File: config.mk
export PLATFORM = asap7
export DESIGN_NAME = ripple_sum_deskew
export DESIGN_NICKNAME = d
export VERILOG_FILES = /design/src/rtl/ripple_sum_deskew.sv
export SDC_FILE = /design/constraint.sdc
export NUM_CORES = 1
export LEC_CHECK = 0
export ABC_CLOCK_PERIOD_IN_PS = 210
export BUFFER_PORTS_ARGS = -buffer_cell BUFx2_ASAP7_75t_R
export CAP_MARGIN = 15
export CORE_MARGIN = 0.5
export CORE_UTILIZATION = 51
export CORNER = TC
export DETAILED_ROUTE_END_ITERATION = 12
export GPL_TIMING_DRIVEN = 0
export PLACE_DENSITY_LB_ADDON = 0.3
export SLEW_MARGIN = 0
export SYNTH_ARGS = -nofsm -noshare
export SYNTH_HDL_FRONTEND = slang
export SYNTH_SLANG_ARGS = --single-unit
File: constraint.sdc
# times in ps, capacitances in fF
create_clock -name clk -period 210 [get_ports clk]
set_input_delay 42 -clock clk [delete_from_list [all_inputs] [get_ports clk]]
set_output_delay 42 -clock clk [all_outputs]
set_load 1 [all_outputs]
File: src/rtl/ripple_sum_deskew.sv
// ripple_sum_deskew: realigns staggered ripple-adder sum bits into whole words
// and buffers them in a 2-entry valid/ready queue with sticky drop detection.
module ripple_sum_deskew #(
    parameter int WIDTH     = 4,
    parameter int STAGE_LAT = 1,
    parameter int ADD_LAT   = 2
) (
    input  logic             clk,
    input  logic             rst,
    input  logic             launch,
    input  logic [WIDTH-1:0] sum_in,
    input  logic             cout_in,
    output logic             out_valid,
    input  logic             out_ready,
    output logic [WIDTH-1:0] out_sum,
    output logic             out_cout,
    output logic             overflow,
    output logic [7:0]       word_count
);
    localparam int L = ADD_LAT + (WIDTH - 1) * STAGE_LAT;
    logic [WIDTH-1:0] aligned;
    logic [L-1:0]     vsr;
    logic [WIDTH:0]   mem [2];
    logic             wr;
    logic             rd;
    logic [1:0]       cnt;
    logic             push;
    logic             pop;
    logic             accept;
    // Earlier bits wait longer so every bit of a launch lands together at t+L.
    for (genvar i = 0; i < WIDTH; i++) begin : g_bit
        localparam int D = (WIDTH - 1 - i) * STAGE_LAT;
        if (D == 0) begin : g_thru
            assign aligned[i] = sum_in[i];
        end else begin : g_sr
            logic [D-1:0] sr;
            always_ff @(posedge clk)
                sr <= rst ? '0 : D'({sr, sum_in[i]});
            assign aligned[i] = sr[D-1];
        end
    end
    always_ff @(posedge clk)
        vsr <= rst ? '0 : L'({vsr, launch});
    assign push   = vsr[L-1];
    assign pop    = out_valid && out_ready;
    // A pop at full frees the slot the same edge, so the push still lands.
    assign accept = push && (cnt != 2'd2 || pop);
    always_ff @(posedge clk) begin
        if (rst) begin
            mem[0]     <= '0;
            mem[1]     <= '0;
            wr         <= 1'b0;
            rd         <= 1'b0;
            cnt        <= 2'd0;
            overflow   <= 1'b0;
            word_count <= 8'd0;
        end else begin
            if (accept) begin
                mem[wr]    <= {cout_in, aligned};
                wr         <= ~wr;
                word_count <= word_count + 8'd1;
            end
            if (pop)
                rd <= ~rd;
            cnt <= cnt + 2'(accept) - 2'(pop);
            if (push && !accept)
                overflow <= 1'b1;
        end
    end
    always_comb begin
        out_valid             = cnt != 2'd0;
        {out_cout, out_sum}   = out_valid ? mem[rd] : '0;
    end
endmodule

==> metrics.txt, run 1 <==
# TYPE chip_impl_metric gauge
chip_impl_metric{name="core_region_area",unit="µm²"} 42.0
chip_impl_metric{name="dieWidth",unit="µm"} 7.54
chip_impl_metric{name="m4_wirelength",unit="µm"} 27
chip_impl_metric{name="regArea",unit="µm²"} 10.2
chip_impl_info{name="cts.root.buffer_cell",value="BUFx2"} 1
chip_impl_info{name="worstSetupStartpointType",value="flop"} 1
chip_impl_info{name="worst_setup_path_end_kind",value="output port"} 1
chip_impl_metric{name="fmax",unit="MHz"} 4040
chip_impl_metric{name="gr-total-overflow",unit=""} 0
chip_impl_metric{name="cts.path.max_buffers",unit=""} 2
chip_impl_metric{name="path_clk_slew",unit="ps"} 36
chip_impl_metric{name="ys_seq_area_share",unit="%"} 46.8
chip_impl_metric{name="floorplan.rows",unit=""} 24
chip_impl_metric{name="fraction_of_final_layout_cells_with_drive_strength_greater_than_1",unit="%"} 49.0
chip_impl_metric{name="cap_viol_max_count",unit=""} 0
chip_impl_metric{name="drtAntennaViolNets",unit=""} 0
chip_impl_metric{name="synth_nets",unit=""} 166
chip_impl_metric{name="multi_input_comb_area",unit="µm²"} 9.77
chip_impl_metric{name="timing.setup.tns",unit="ps"} -590
chip_impl_info{name="critPathKind",value="reg -> out"} 1
chip_impl_metric{name="drv_slew",unit=""} 0
chip_impl_info{name="layout.cells.most_common",value="DFFHQNx1"} 1
chip_impl_metric{name="route.detailed.wl_per_inst",unit="µm"} 1.46
chip_impl_metric{name="grt_first_pass_wirelength",unit="µm"} 608
chip_impl_metric{name="fillCellCount",unit=""} 214
chip_impl_metric{name="finClkSkew",unit="ps"} 4.49
chip_impl_metric{name="final.min_clock_period",unit="ps"} 248
chip_impl_metric{name="dr_pass1_iterations",unit=""} 2
chip_impl_info{name="ys_dominant_reg_cell",value="DFFHQNx1"} 1
chip_impl_metric{name="clock-sinks",unit=""} 35
chip_impl_metric{name="post-dp-hpwl",unit="µm"} 246
chip_impl_metric{name="relSlewSlack",unit="%"} 77.8
chip_impl_metric{name="first_global_vias",unit=""} 1436
chip_impl_metric{name="synth_cells",unit=""} 157
chip_impl_metric{name="die_h",unit="µm"} 7.54
chip_impl_metric{name="period_share",unit="%"} 118
chip_impl_metric{name="cp_data_arrival_time",unit="ps"} 206
chip_impl_metric{name="count_of_unresolved_drc_violations_after_routing",unit=""} 0
chip_impl_metric{name="htree_num_levels",unit=""} 2
chip_impl_info{name="status",value="finished, violations left"} 1
chip_impl_info{name="failed_checks",value="negative setup slack"} 1
chip_impl_metric{name="m2Wirelength",unit="µm"} 128
chip_impl_metric{name="finalPower",unit="µW"} 339
chip_impl_info{name="worstHoldPathType",value="in -> reg"} 1
chip_impl_metric{name="synthToLayoutAreaGrowth",unit="%"} 26.8
chip_impl_metric{name="yosys_register_bits",unit=""} 35
chip_impl_metric{name="routed_wire_length",unit="µm"} 367
chip_impl_metric{name="critical_path_required",unit="ps"} 168
chip_impl_metric{name="timing.critical_path.fanout_max",unit=""} 7
chip_impl_metric{name="yosysTopAreaCellShare",unit="%"} 46.8
chip_impl_metric{name="number_of_nets_in_the_layout",unit=""} 212
chip_impl_metric{name="io-pin-count",unit=""} 24
chip_impl_metric{name="insertedDiodeCount",unit=""} 0
chip_impl_metric{name="place.gp.congestion",unit=""} 0.483
chip_impl_metric{name="synth-async-reset-ratio",unit="%"} 0
chip_impl_metric{name="synth_warnings",unit=""} 1
chip_impl_metric{name="finish.utilization",unit="%"} 65.9
chip_impl_metric{name="clkLatencyLatePin",unit="ps"} 53
chip_impl_metric{name="start_util",unit="%"} 52.0
chip_impl_metric{name="numCtsBuffers",unit=""} 5
chip_impl_info{name="yosysTopAreaCell",value="DFFHQNx1"} 1
chip_impl_metric{name="vias_per_cell",unit=""} 5.94
chip_impl_metric{name="setup_viol_count_final",unit=""} 25
chip_impl_metric{name="layout_setup_ws",unit="ps"} -37.8
chip_impl_metric{name="detailedRoute.firstIterationViolations",unit=""} 24
chip_impl_metric{name="maximum_number_of_pins_on_one_net_before_global_route_repair",unit=""} 13
chip_impl_metric{name="final_cell_count_no_fill",unit=""} 252
chip_impl_metric{name="report.final.hold_viol_count",unit=""} 0
chip_impl_metric{name="synth_area_per_cell",unit="µm²"} 0.139
chip_impl_info{name="final_cell_mix",value="34 x DFFHQNx1, 27 x BUFx2, 24 x INVx1"} 1
chip_impl_metric{name="placed_cells_incl_taps",unit=""} 226
chip_impl_metric{name="tightestPinTransition",unit="ps"} 71.1
chip_impl_info{name="cts_tree",value="done"} 1
chip_impl_metric{name="dr_total_vias",unit=""} 1498
chip_impl_info{name="grt_setup_unrepaired",value="yes"} 1
chip_impl_metric{name="vdd.ir_drop.worst",unit="V"} 0.00330
chip_impl_metric{name="die_footprint",unit="µm²"} 56.9
chip_impl_metric{name="synthesis.area",unit="µm²"} 21.8
chip_impl_metric{name="m3RoutedLength",unit="µm"} 198
chip_impl_metric{name="power_density",unit="mW/mm²"} 12200
chip_impl_metric{name="io_buffers",unit=""} 21
chip_impl_info{name="highest_layer",value="M5"} 1
chip_impl_info{name="yosys-top-cells-area",value="DFFHQNx1 47%, OA211x2 6.9%, INVx1 5.0%"} 1
chip_impl_metric{name="gr-usage-all-layers",unit="%"} 8.54
chip_impl_metric{name="p_leak",unit="µW"} 0.0291
chip_impl_metric{name="synth.lib_cells_used.distinct",unit=""} 30
path summary, 6_finish.rpt:
path / from / slack (ps) / end / depth (start not counted)
setup / recovery: cnt[0] / -38 / out_sum[0] / 4
hold / removal: cout_in / 5 / mem[1][4] / 2
setup reg to reg: cnt[1] / -29 / word_count[0] / 7
hold reg to reg: vsr[0] / 47 / vsr[1] / 1
state kept, by name, indices dropped and copies added (netlist names), named ones only:
register,flops
mem,10
word_count,8
g_bit.g_sr.sr,6
vsr,5
cnt,2
overflow,1
rd,1
wr,1
what timing repair did:
item | in CTS | in global routing
resized for setup | 11 | 8
cloned | 1 | 0
hold buffers | 2 | 2
setup buffers | 7 | 6
endpoints found under the hold margin | 2 | 2
pin swaps | 3 | 8
setup endpoints to repair | 24 | 28
report_power, final:
| part | switching (µW) | internal [µW] | total [µW] |
|---|---|---|---|
| combinational | 9.77 | 8.67 | 18.5 |
| sequential | 1.84 | 198 | 200 |
| clock | 71.0 | 49.1 | 120 |
metrics by stage:
stage                     setup slack, ps  hold slack, ps  cell area, µm²
after floorplan                     0.482            48.0            21.8
after global placement              -11.2            49.1            24.8
after detailed placement            -13.5            49.9            24.8
after CTS                           -41.0           0.209            26.8
after global routing                -45.5            3.23            27.7
final                               -37.8            5.17            27.7
metal layers:
layer,GRT usage (%),vias to the layer above
M1,-,614
M2,15.8,795
M3,18.7,69
M4,3.30,20
M5,3.46,0
M6,0,0
M7,0,-
logic make-up (layout without fill, tap and decap cells):
| group | count (synthesis) | in the layout | share of synthesized area (%) |
|---|---|---|---|
| xor+xnor | 2 | 2 | 1.47 |
| buf+inv | 35 | 81 | 9.75 |
| simple gates | 43 | 43 | 19.5 |
| compound gates | 42 | 43 | 22.5 |
| flops | 35 | 35 | 46.8 |
cells in the mapped netlist, drive strengths merged (3+ instances only):
cell	count
INV	27
NAND2	9
NOR2	10
OA21	9
AND4	3
BUF	8
AO21	12
NOR3	3
AND2	7
OR3	4
DFFHQN	35
AOI211	4
AND3	4
OA211	13
critical path, cell delays in order (launching register included):
cell and delay [ps]:
DFFHQNx1 59, BUFx6f 20, NAND2x2 13, OA211x2 40, BUFx3 19
area by class of cell:
cell class / count / area share [%]
tap: 48 / 5.06
buffer: 8 / 3.64
clock inverter: 2 / 0.632
sequential: 35 / 36.9
timing repair buffer: 38 / 11.6
multi-input combinational: 88 / 35.3
clock buffer: 6 / 2.05
inverter: 27 / 4.74
(Power assumes the default switching activity.)
==> inputs of run 2 (changes only) <==
Settings changed: PLACE_DENSITY set to 0.86, PLACE_DENSITY_LB_ADDON 0.3 to not set.
==> metrics.txt, run 2 (synthesis gave the netlist of run 1 again) <==
# TYPE chip_impl_metric gauge
chip_impl_metric{name="finClkSkew",unit="ps"} 4.92
chip_impl_metric{name="fmax",unit="MHz"} 4050
chip_impl_metric{name="path_clk_slew",unit="ps"} 31
chip_impl_metric{name="period_share",unit="%"} 118
chip_impl_metric{name="whs_path_depth",unit=""} 2
chip_impl_metric{name="dr_pass1_iterations",unit=""} 2
chip_impl_metric{name="drtAntennaViolNets",unit=""} 0
chip_impl_metric{name="relSlewSlack",unit="%"} 77.7
chip_impl_info{name="worst_setup_path_end_kind",value="output port"} 1
chip_impl_info{name="critPathKind",value="reg -> out"} 1
chip_impl_metric{name="die_h",unit="µm"} 7.54
chip_impl_metric{name="regToRegSetupSlack",unit="ps"} -32
chip_impl_info{name="hold_path_startpoint",value="sum_in[1]"} 1
chip_impl_metric{name="synthToLayoutAreaGrowth",unit="%"} 27.9
chip_impl_metric{name="drv_slew",unit=""} 0
chip_impl_metric{name="finish.utilization",unit="%"} 66.5
chip_impl_info{name="final_cell_mix",value="34 x DFFHQNx1, 26 x BUFx2, 24 x INVx1"} 1
chip_impl_info{name="reg2reg_to",value="mem[0][4]"} 1
chip_impl_info{name="cts_tree",value="done"} 1
chip_impl_info{name="failed_checks",value="negative setup slack"} 1
chip_impl_metric{name="m3RoutedLength",unit="µm"} 210
chip_impl_metric{name="placement.cell_area",unit="µm²"} 24.8
chip_impl_info{name="status",value="finished, violations left"} 1
chip_impl_metric{name="vias_per_cell",unit=""} 6.07
chip_impl_metric{name="cap_viol_max_count",unit=""} 0
chip_impl_metric{name="number_of_nets_in_the_layout",unit=""} 211
chip_impl_metric{name="vdd.ir_drop.worst",unit="V"} 0.00295
chip_impl_metric{name="detailedRoute.firstIterationViolations",unit=""} 23
chip_impl_metric{name="power_density",unit="mW/mm²"} 12000
chip_impl_metric{name="routed_wire_length",unit="µm"} 389
chip_impl_metric{name="largest_reg_flops",unit=""} 10
chip_impl_metric{name="clkLatencyLatePin",unit="ps"} 52
chip_impl_metric{name="gr-total-overflow",unit=""} 0
chip_impl_metric{name="grt_first_pass_wirelength",unit="µm"} 647
chip_impl_info{name="registers_with_the_highest_flip_flop_counts",value="mem: 10 flops, word_count: 8 flops, g_bit.g_sr.sr: 6 flops"} 1
chip_impl_metric{name="start_util",unit="%"} 52.0
chip_impl_metric{name="place.gp.congestion",unit=""} 0.496
chip_impl_metric{name="clock-sinks",unit=""} 35
chip_impl_metric{name="timing.critical_path.fanout_max",unit=""} 7
chip_impl_info{name="cts.root.buffer_cell",value="BUFx2"} 1
chip_impl_metric{name="tightestPinTransition",unit="ps"} 71.4
chip_impl_info{name="worstSetupStartpointType",value="flop"} 1
chip_impl_metric{name="cts.path.max_buffers",unit=""} 2
chip_impl_info{name="grt_setup_unrepaired",value="yes"} 1
chip_impl_metric{name="final.min_clock_period",unit="ps"} 247
chip_impl_metric{name="worst_r2r_path_depth",unit=""} 7
chip_impl_metric{name="core_region_area",unit="µm²"} 42.0
chip_impl_metric{name="post-dp-hpwl",unit="µm"} 254
chip_impl_info{name="worstHoldPathType",value="in -> reg"} 1
chip_impl_metric{name="io-pin-count",unit=""} 24
chip_impl_metric{name="floorplan.rows",unit=""} 24
chip_impl_metric{name="timing.setup.tns",unit="ps"} -627
chip_impl_metric{name="m4_wirelength",unit="µm"} 30
chip_impl_metric{name="die_footprint",unit="µm²"} 56.9
chip_impl_info{name="holdPathEnd",value="g_bit[1].g_sr.sr[0]"} 1
chip_impl_metric{name="gr-usage-all-layers",unit="%"} 9.17
chip_impl_metric{name="numCtsBuffers",unit=""} 5
chip_impl_metric{name="dp_slack",unit="ps"} -15.2
chip_impl_metric{name="count_of_unresolved_drc_violations_after_routing",unit=""} 0
chip_impl_metric{name="m2Wirelength",unit="µm"} 138
chip_impl_metric{name="fraction_of_final_layout_cells_with_drive_strength_greater_than_1",unit="%"} 49.3
chip_impl_metric{name="route.detailed.wl_per_inst",unit="µm"} 1.55
chip_impl_metric{name="maximum_number_of_pins_on_one_net_before_global_route_repair",unit=""} 11
chip_impl_metric{name="htree_num_levels",unit=""} 2
chip_impl_metric{name="setup_viol_count_final",unit=""} 28
chip_impl_info{name="regToRegStartpoint",value="cnt[0]"} 1
chip_impl_info{name="top_register_by_number_of_flip_flops",value="mem"} 1
chip_impl_metric{name="first_global_vias",unit=""} 1498
chip_impl_metric{name="dieWidth",unit="µm"} 7.54
chip_impl_metric{name="critical_path_required",unit="ps"} 168
chip_impl_info{name="layout.cells.most_common",value="DFFHQNx1"} 1
chip_impl_metric{name="io_buffers",unit=""} 21
chip_impl_metric{name="layout_setup_ws",unit="ps"} -36.8
chip_impl_metric{name="insertedDiodeCount",unit=""} 0
chip_impl_metric{name="cp_data_arrival_time",unit="ps"} 205
chip_impl_metric{name="dr_total_vias",unit=""} 1523
chip_impl_metric{name="report.final.hold_viol_count",unit=""} 0
chip_impl_metric{name="layout.cell_area.non_filler",unit="µm²"} 27.9
chip_impl_metric{name="p_leak",unit="µW"} 0.0302
-- run 2: cell count changes in the layout (fill, tap and decap cells not counted), sizes merged --
cell | previous run | this run
BUF | 52 | 53
INV | 29 | 27
-- run 2: where the power goes --
part | switching [µW] | internal (µW)
Combinational | 9.79 | 8.47
Sequential | 1.84 | 199
Clock | 62.6 | 53.3
-- run 2: per-stage QoR --
stage,hold slack [ps],power (µW),instances
after floorplan,48.0,221,157
after global placement,49.0,225,226
after detailed placement,49.4,225,226
after CTS,3.96,333,244
after global routing,0.0637,343,251
final,5.57,335,251
-- run 2: repair_timing --
action,in CTS,in global routing
pin swaps,15,11
gates resized for setup,18,8
endpoints found under the hold margin,0,1
setup buffers,8,7
gates cloned,2,0
setup endpoints to repair,22,29
hold buffers,0,1
-- run 2: per-layer routing --
| metal | track usage, % | share of wire [%] | up-vias |
|---|---|---|---|
| M7 | 0 | 0 | - |
| M2 | 18.2 | 35 | 809 |
| M4 | 3.81 | 7.7 | 18 |
| M1 | - | - | 612 |
| M5 | 2.16 | 2.3 | 0 |
| M6 | 0 | 0 | 0 |
| M3 | 20.0 | 54 | 84 |
-- run 2: area by class of cell --
| type | count | area [µm²] |
|---|---|---|
| well taps | 48 | 1.40 |
| flip-flops and latches | 35 | 10.2 |
| repair buffers | 37 | 3.35 |
| multi-input cells | 88 | 9.89 |
| clock buffers | 8 | 0.714 |
| plain buffers | 8 | 1.01 |
| inverters | 27 | 1.34 |
| fillers | 194 | 14.1 |
-- run 2: critical path, stage by stage (launching register included) --
cell	delay, ps
DFFHQNx1	59
BUFx6f	21
NAND2x2	14
OA211x2	40
BUFx3	19
-- run 2: how the worst max path moves through the flow --
stage | start | cells after the start | slack (ps) | endpoint
2_1_floorplan | cnt[1] | 5 | 0.5 | mem[1][1]
3_3_place_gp | cnt[1] | 5 | -11 | mem[1][2]
3_5_place_dp | cnt[1] | 5 | -15 | mem[1][2]
4_1_cts | cnt[0] | 4 | -37 | out_sum[1]
5_1_grt | cnt[0] | 4 | -44 | out_sum[3]
6_report | cnt[0] | 4 | -37 | out_sum[1]
==> inputs of run 3 (changes only) <==
==> constraint.sdc (replaced) <==
# times in ps, capacitances in fF
create_clock -name clk -period 210 [get_ports clk]
set_input_delay 0 -clock clk [delete_from_list [all_inputs] [get_ports clk]]
set_output_delay 0 -clock clk [all_outputs]
set_load 1 [all_outputs]
==> metrics.txt, run 3 (synthesis gave the netlist of run 1 again) <==
# TYPE chip_impl_metric gauge
chip_impl_metric{name="fraction_of_final_layout_cells_with_drive_strength_greater_than_1",unit="%"} 53.4
chip_impl_metric{name="clkLatencyLatePin",unit="ps"} 52
chip_impl_metric{name="timing.hold.ws",unit="ps"} 3.05
chip_impl_metric{name="relSlewSlack",unit="%"} 81.3
chip_impl_info{name="registers_with_the_highest_flip_flop_counts",value="mem: 10 flops, word_count: 8 flops, g_bit.g_sr.sr: 6 flops"} 1
chip_impl_info{name="top_register_by_number_of_flip_flops",value="mem"} 1
chip_impl_metric{name="numCtsBuffers",unit=""} 5
chip_impl_metric{name="htree_num_levels",unit=""} 2
chip_impl_metric{name="maximum_number_of_pins_on_one_net_before_global_route_repair",unit=""} 11
chip_impl_metric{name="layout.cell_area.non_filler",unit="µm²"} 28.5
chip_impl_metric{name="die_footprint",unit="µm²"} 56.9
chip_impl_info{name="grt_setup_unrepaired",value="yes"} 1
chip_impl_metric{name="dieWidth",unit="µm"} 7.54
chip_impl_info{name="reg2reg_to",value="mem[0][4]"} 1
chip_impl_metric{name="final_cell_count_no_fill",unit=""} 267
chip_impl_metric{name="timing.setup.tns",unit="ps"} -3.88
chip_impl_info{name="critPathKind",value="reg -> reg"} 1
chip_impl_info{name="worst_setup_path_end_kind",value="flop"} 1
chip_impl_info{name="final_cell_mix",value="48 x BUFx2, 32 x DFFHQNx1, 24 x INVx1"} 1
chip_impl_metric{name="fmax",unit="MHz"} 4730
chip_impl_metric{name="number_of_nets_in_the_layout",unit=""} 227
chip_impl_metric{name="insertedDiodeCount",unit=""} 0
chip_impl_metric{name="crit_buf_inv",unit=""} 1
chip_impl_metric{name="timing.critical_path.fanout_max",unit=""} 6
chip_impl_metric{name="whs_path_depth",unit=""} 4
chip_impl_metric{name="finClkSkew",unit="ps"} 4.29
chip_impl_metric{name="drv_slew",unit=""} 0
chip_impl_metric{name="largest_reg_flops",unit=""} 10
chip_impl_info{name="cts_tree",value="done"} 1
chip_impl_metric{name="critical_path_required",unit="ps"} 261
chip_impl_metric{name="detailedRoute.firstIterationViolations",unit=""} 35
chip_impl_metric{name="dr_total_vias",unit=""} 1588
chip_impl_metric{name="finalPower",unit="µW"} 341
chip_impl_metric{name="power_density",unit="mW/mm²"} 11900
chip_impl_metric{name="first_global_vias",unit=""} 1569
chip_impl_metric{name="regToRegSetupSlack",unit="ps"} -1
chip_impl_metric{name="worst_r2r_path_depth",unit=""} 4
chip_impl_metric{name="place.gp.congestion",unit=""} 0.496
chip_impl_info{name="critPathSlowestCell",value="DFFHQNx2"} 1
chip_impl_metric{name="drtAntennaViolNets",unit=""} 0
chip_impl_info{name="holdPathEnd",value="mem[1][3]"} 1
chip_impl_metric{name="dr_pass1_iterations",unit=""} 2
chip_impl_metric{name="core_region_area",unit="µm²"} 42.0
chip_impl_metric{name="start_util",unit="%"} 52.0
chip_impl_metric{name="count_of_unresolved_drc_violations_after_routing",unit=""} 0
chip_impl_info{name="layout.cells.most_common",value="BUFx2"} 1
chip_impl_metric{name="report.final.hold_viol_count",unit=""} 0
chip_impl_metric{name="cp_data_arrival_time",unit="ps"} 262
chip_impl_metric{name="grt_first_pass_wirelength",unit="µm"} 650
chip_impl_metric{name="io-pin-count",unit=""} 24
chip_impl_metric{name="tightestPinTransition",unit="ps"} 60.0
chip_impl_metric{name="p_leak",unit="µW"} 0.0290
chip_impl_metric{name="floorplan.rows",unit=""} 24
chip_impl_info{name="cp_cell_sequence",value="INVx2, AO31x2, NOR2x1, OA211x2"} 1
chip_impl_metric{name="route.detailed.wl_per_inst",unit="µm"} 1.52
chip_impl_metric{name="clock-sinks",unit=""} 35
chip_impl_metric{name="post-dp-hpwl",unit="µm"} 254
chip_impl_metric{name="vdd.ir_drop.worst",unit="V"} 0.00338
chip_impl_metric{name="cts.path.max_buffers",unit=""} 2
chip_impl_info{name="worstHoldPathType",value="in -> reg"} 1
chip_impl_metric{name="gr-usage-all-layers",unit="%"} 9.08
chip_impl_metric{name="period_share",unit="%"} 101
chip_impl_info{name="failed_checks",value="negative setup slack"} 1
chip_impl_metric{name="delay_of_the_slowest_critical_path_stage",unit="ps"} 77
chip_impl_metric{name="cap_viol_max_count",unit=""} 0
chip_impl_metric{name="placement.cell_area",unit="µm²"} 24.8
chip_impl_metric{name="io_buffers",unit=""} 21
chip_impl_metric{name="layout_setup_ws",unit="ps"} -1.41
chip_impl_metric{name="setup_viol_count_final",unit=""} 3
chip_impl_info{name="hold_path_startpoint",value="sum_in[3]"} 1
chip_impl_info{name="status",value="finished, violations left"} 1
chip_impl_info{name="regToRegStartpoint",value="cnt[1]"} 1
chip_impl_info{name="cts.root.buffer_cell",value="BUFx2"} 1
chip_impl_metric{name="routed_wire_length",unit="µm"} 407
chip_impl_metric{name="synthToLayoutAreaGrowth",unit="%"} 30.7
chip_impl_metric{name="vias_per_cell",unit=""} 5.95
chip_impl_metric{name="gr-total-overflow",unit=""} 0
chip_impl_metric{name="path_clk_slew",unit="ps"} 33
chip_impl_info{name="worstSetupStartpointType",value="flop"} 1
chip_impl_info{name="critical_path.top_delay_family",value="compound AO/OA/AOI/OAI gates"} 1
chip_impl_metric{name="die_h",unit="µm"} 7.54
chip_impl_metric{name="final.min_clock_period",unit="ps"} 211
chip_impl_metric{name="placed_cells_incl_taps",unit=""} 226
-- run 3: changes by cell type in the layout (fill, tap and decap cells not counted), moves of 2 or more --
cell,before,now
INVx2,0,2
DFFHQNx2,1,3
BUFx2,26,48
BUFx6f,9,3
DFFHQNx1,34,32
-- run 3: worst register-to-register path, stage delays in order (launching register included) --
cell and delay (ps):
DFFHQNx2 77, INVx2 17, AO31x2 38, NOR2x1 36, OA211x2 43
-- run 3: worst max-delay path by stage --
stage,from,end,slack [ps],cells past startpoint
floorplan,cnt[1],mem[1][1],0.5,5
global placement,cnt[1],mem[1][2],-11,5
detailed placement,cnt[1],mem[1][2],-15,5
CTS,wr,mem[0][4],0.9,3
global route,vsr[4],mem[0][4],-6,4
finish,cnt[1],mem[0][4],-1,4
-- run 3: power by group --
part | total, µW | switching [µW] | internal [µW]
Combinational | 24.3 | 11.4 | 12.8
Clock | 116 | 62.8 | 53.3
Sequential | 200 | 1.88 | 199
Total | 341 | 76.1 | 265
-- run 3: through the flow --
step / util (%) / setup slack, ps
floorplan: - / 0.482
global placement: 59.0 / -10.6
detailed placement: 59.0 / -15.2
CTS: 65.8 / 0.858
global route: 67.9 / -6.23
finish: 67.9 / -1.41
-- run 3: layout make-up --
class,instances,area [µm²]
fill,213,13.5
sequential,35,10.2
multi-input combinational,88,9.77
timing repair buffer,53,4.14
tap,48,1.40
inverter,27,1.27
buffer,8,0.977
clock buffer,8,0.714
-- run 3: repair_timing --
item | CTS | global route
pin swaps | 2 | 1
endpoints found under the hold margin | 20 | 3
gates cloned | 0 | 2
gates resized for setup | 6 | 9
setup buffers | 6 | 3
setup endpoints to repair | 21 | 18
hold buffers | 20 | 2
-- run 3: layer usage --
layer | global-route usage, % | vias to the layer above | part of all wire (%) | wire length, µm
M7 | 0 | - | 0 | 0
M5 | 2.62 | 0 | 1.7 | 7
M3 | 20.3 | 87 | 56 | 228
M2 | 17.0 | 840 | 33 | 136
M6 | 0 | 0 | 0 | 0
M4 | 3.81 | 17 | 8.6 | 35
M1 | - | 644 | - | -
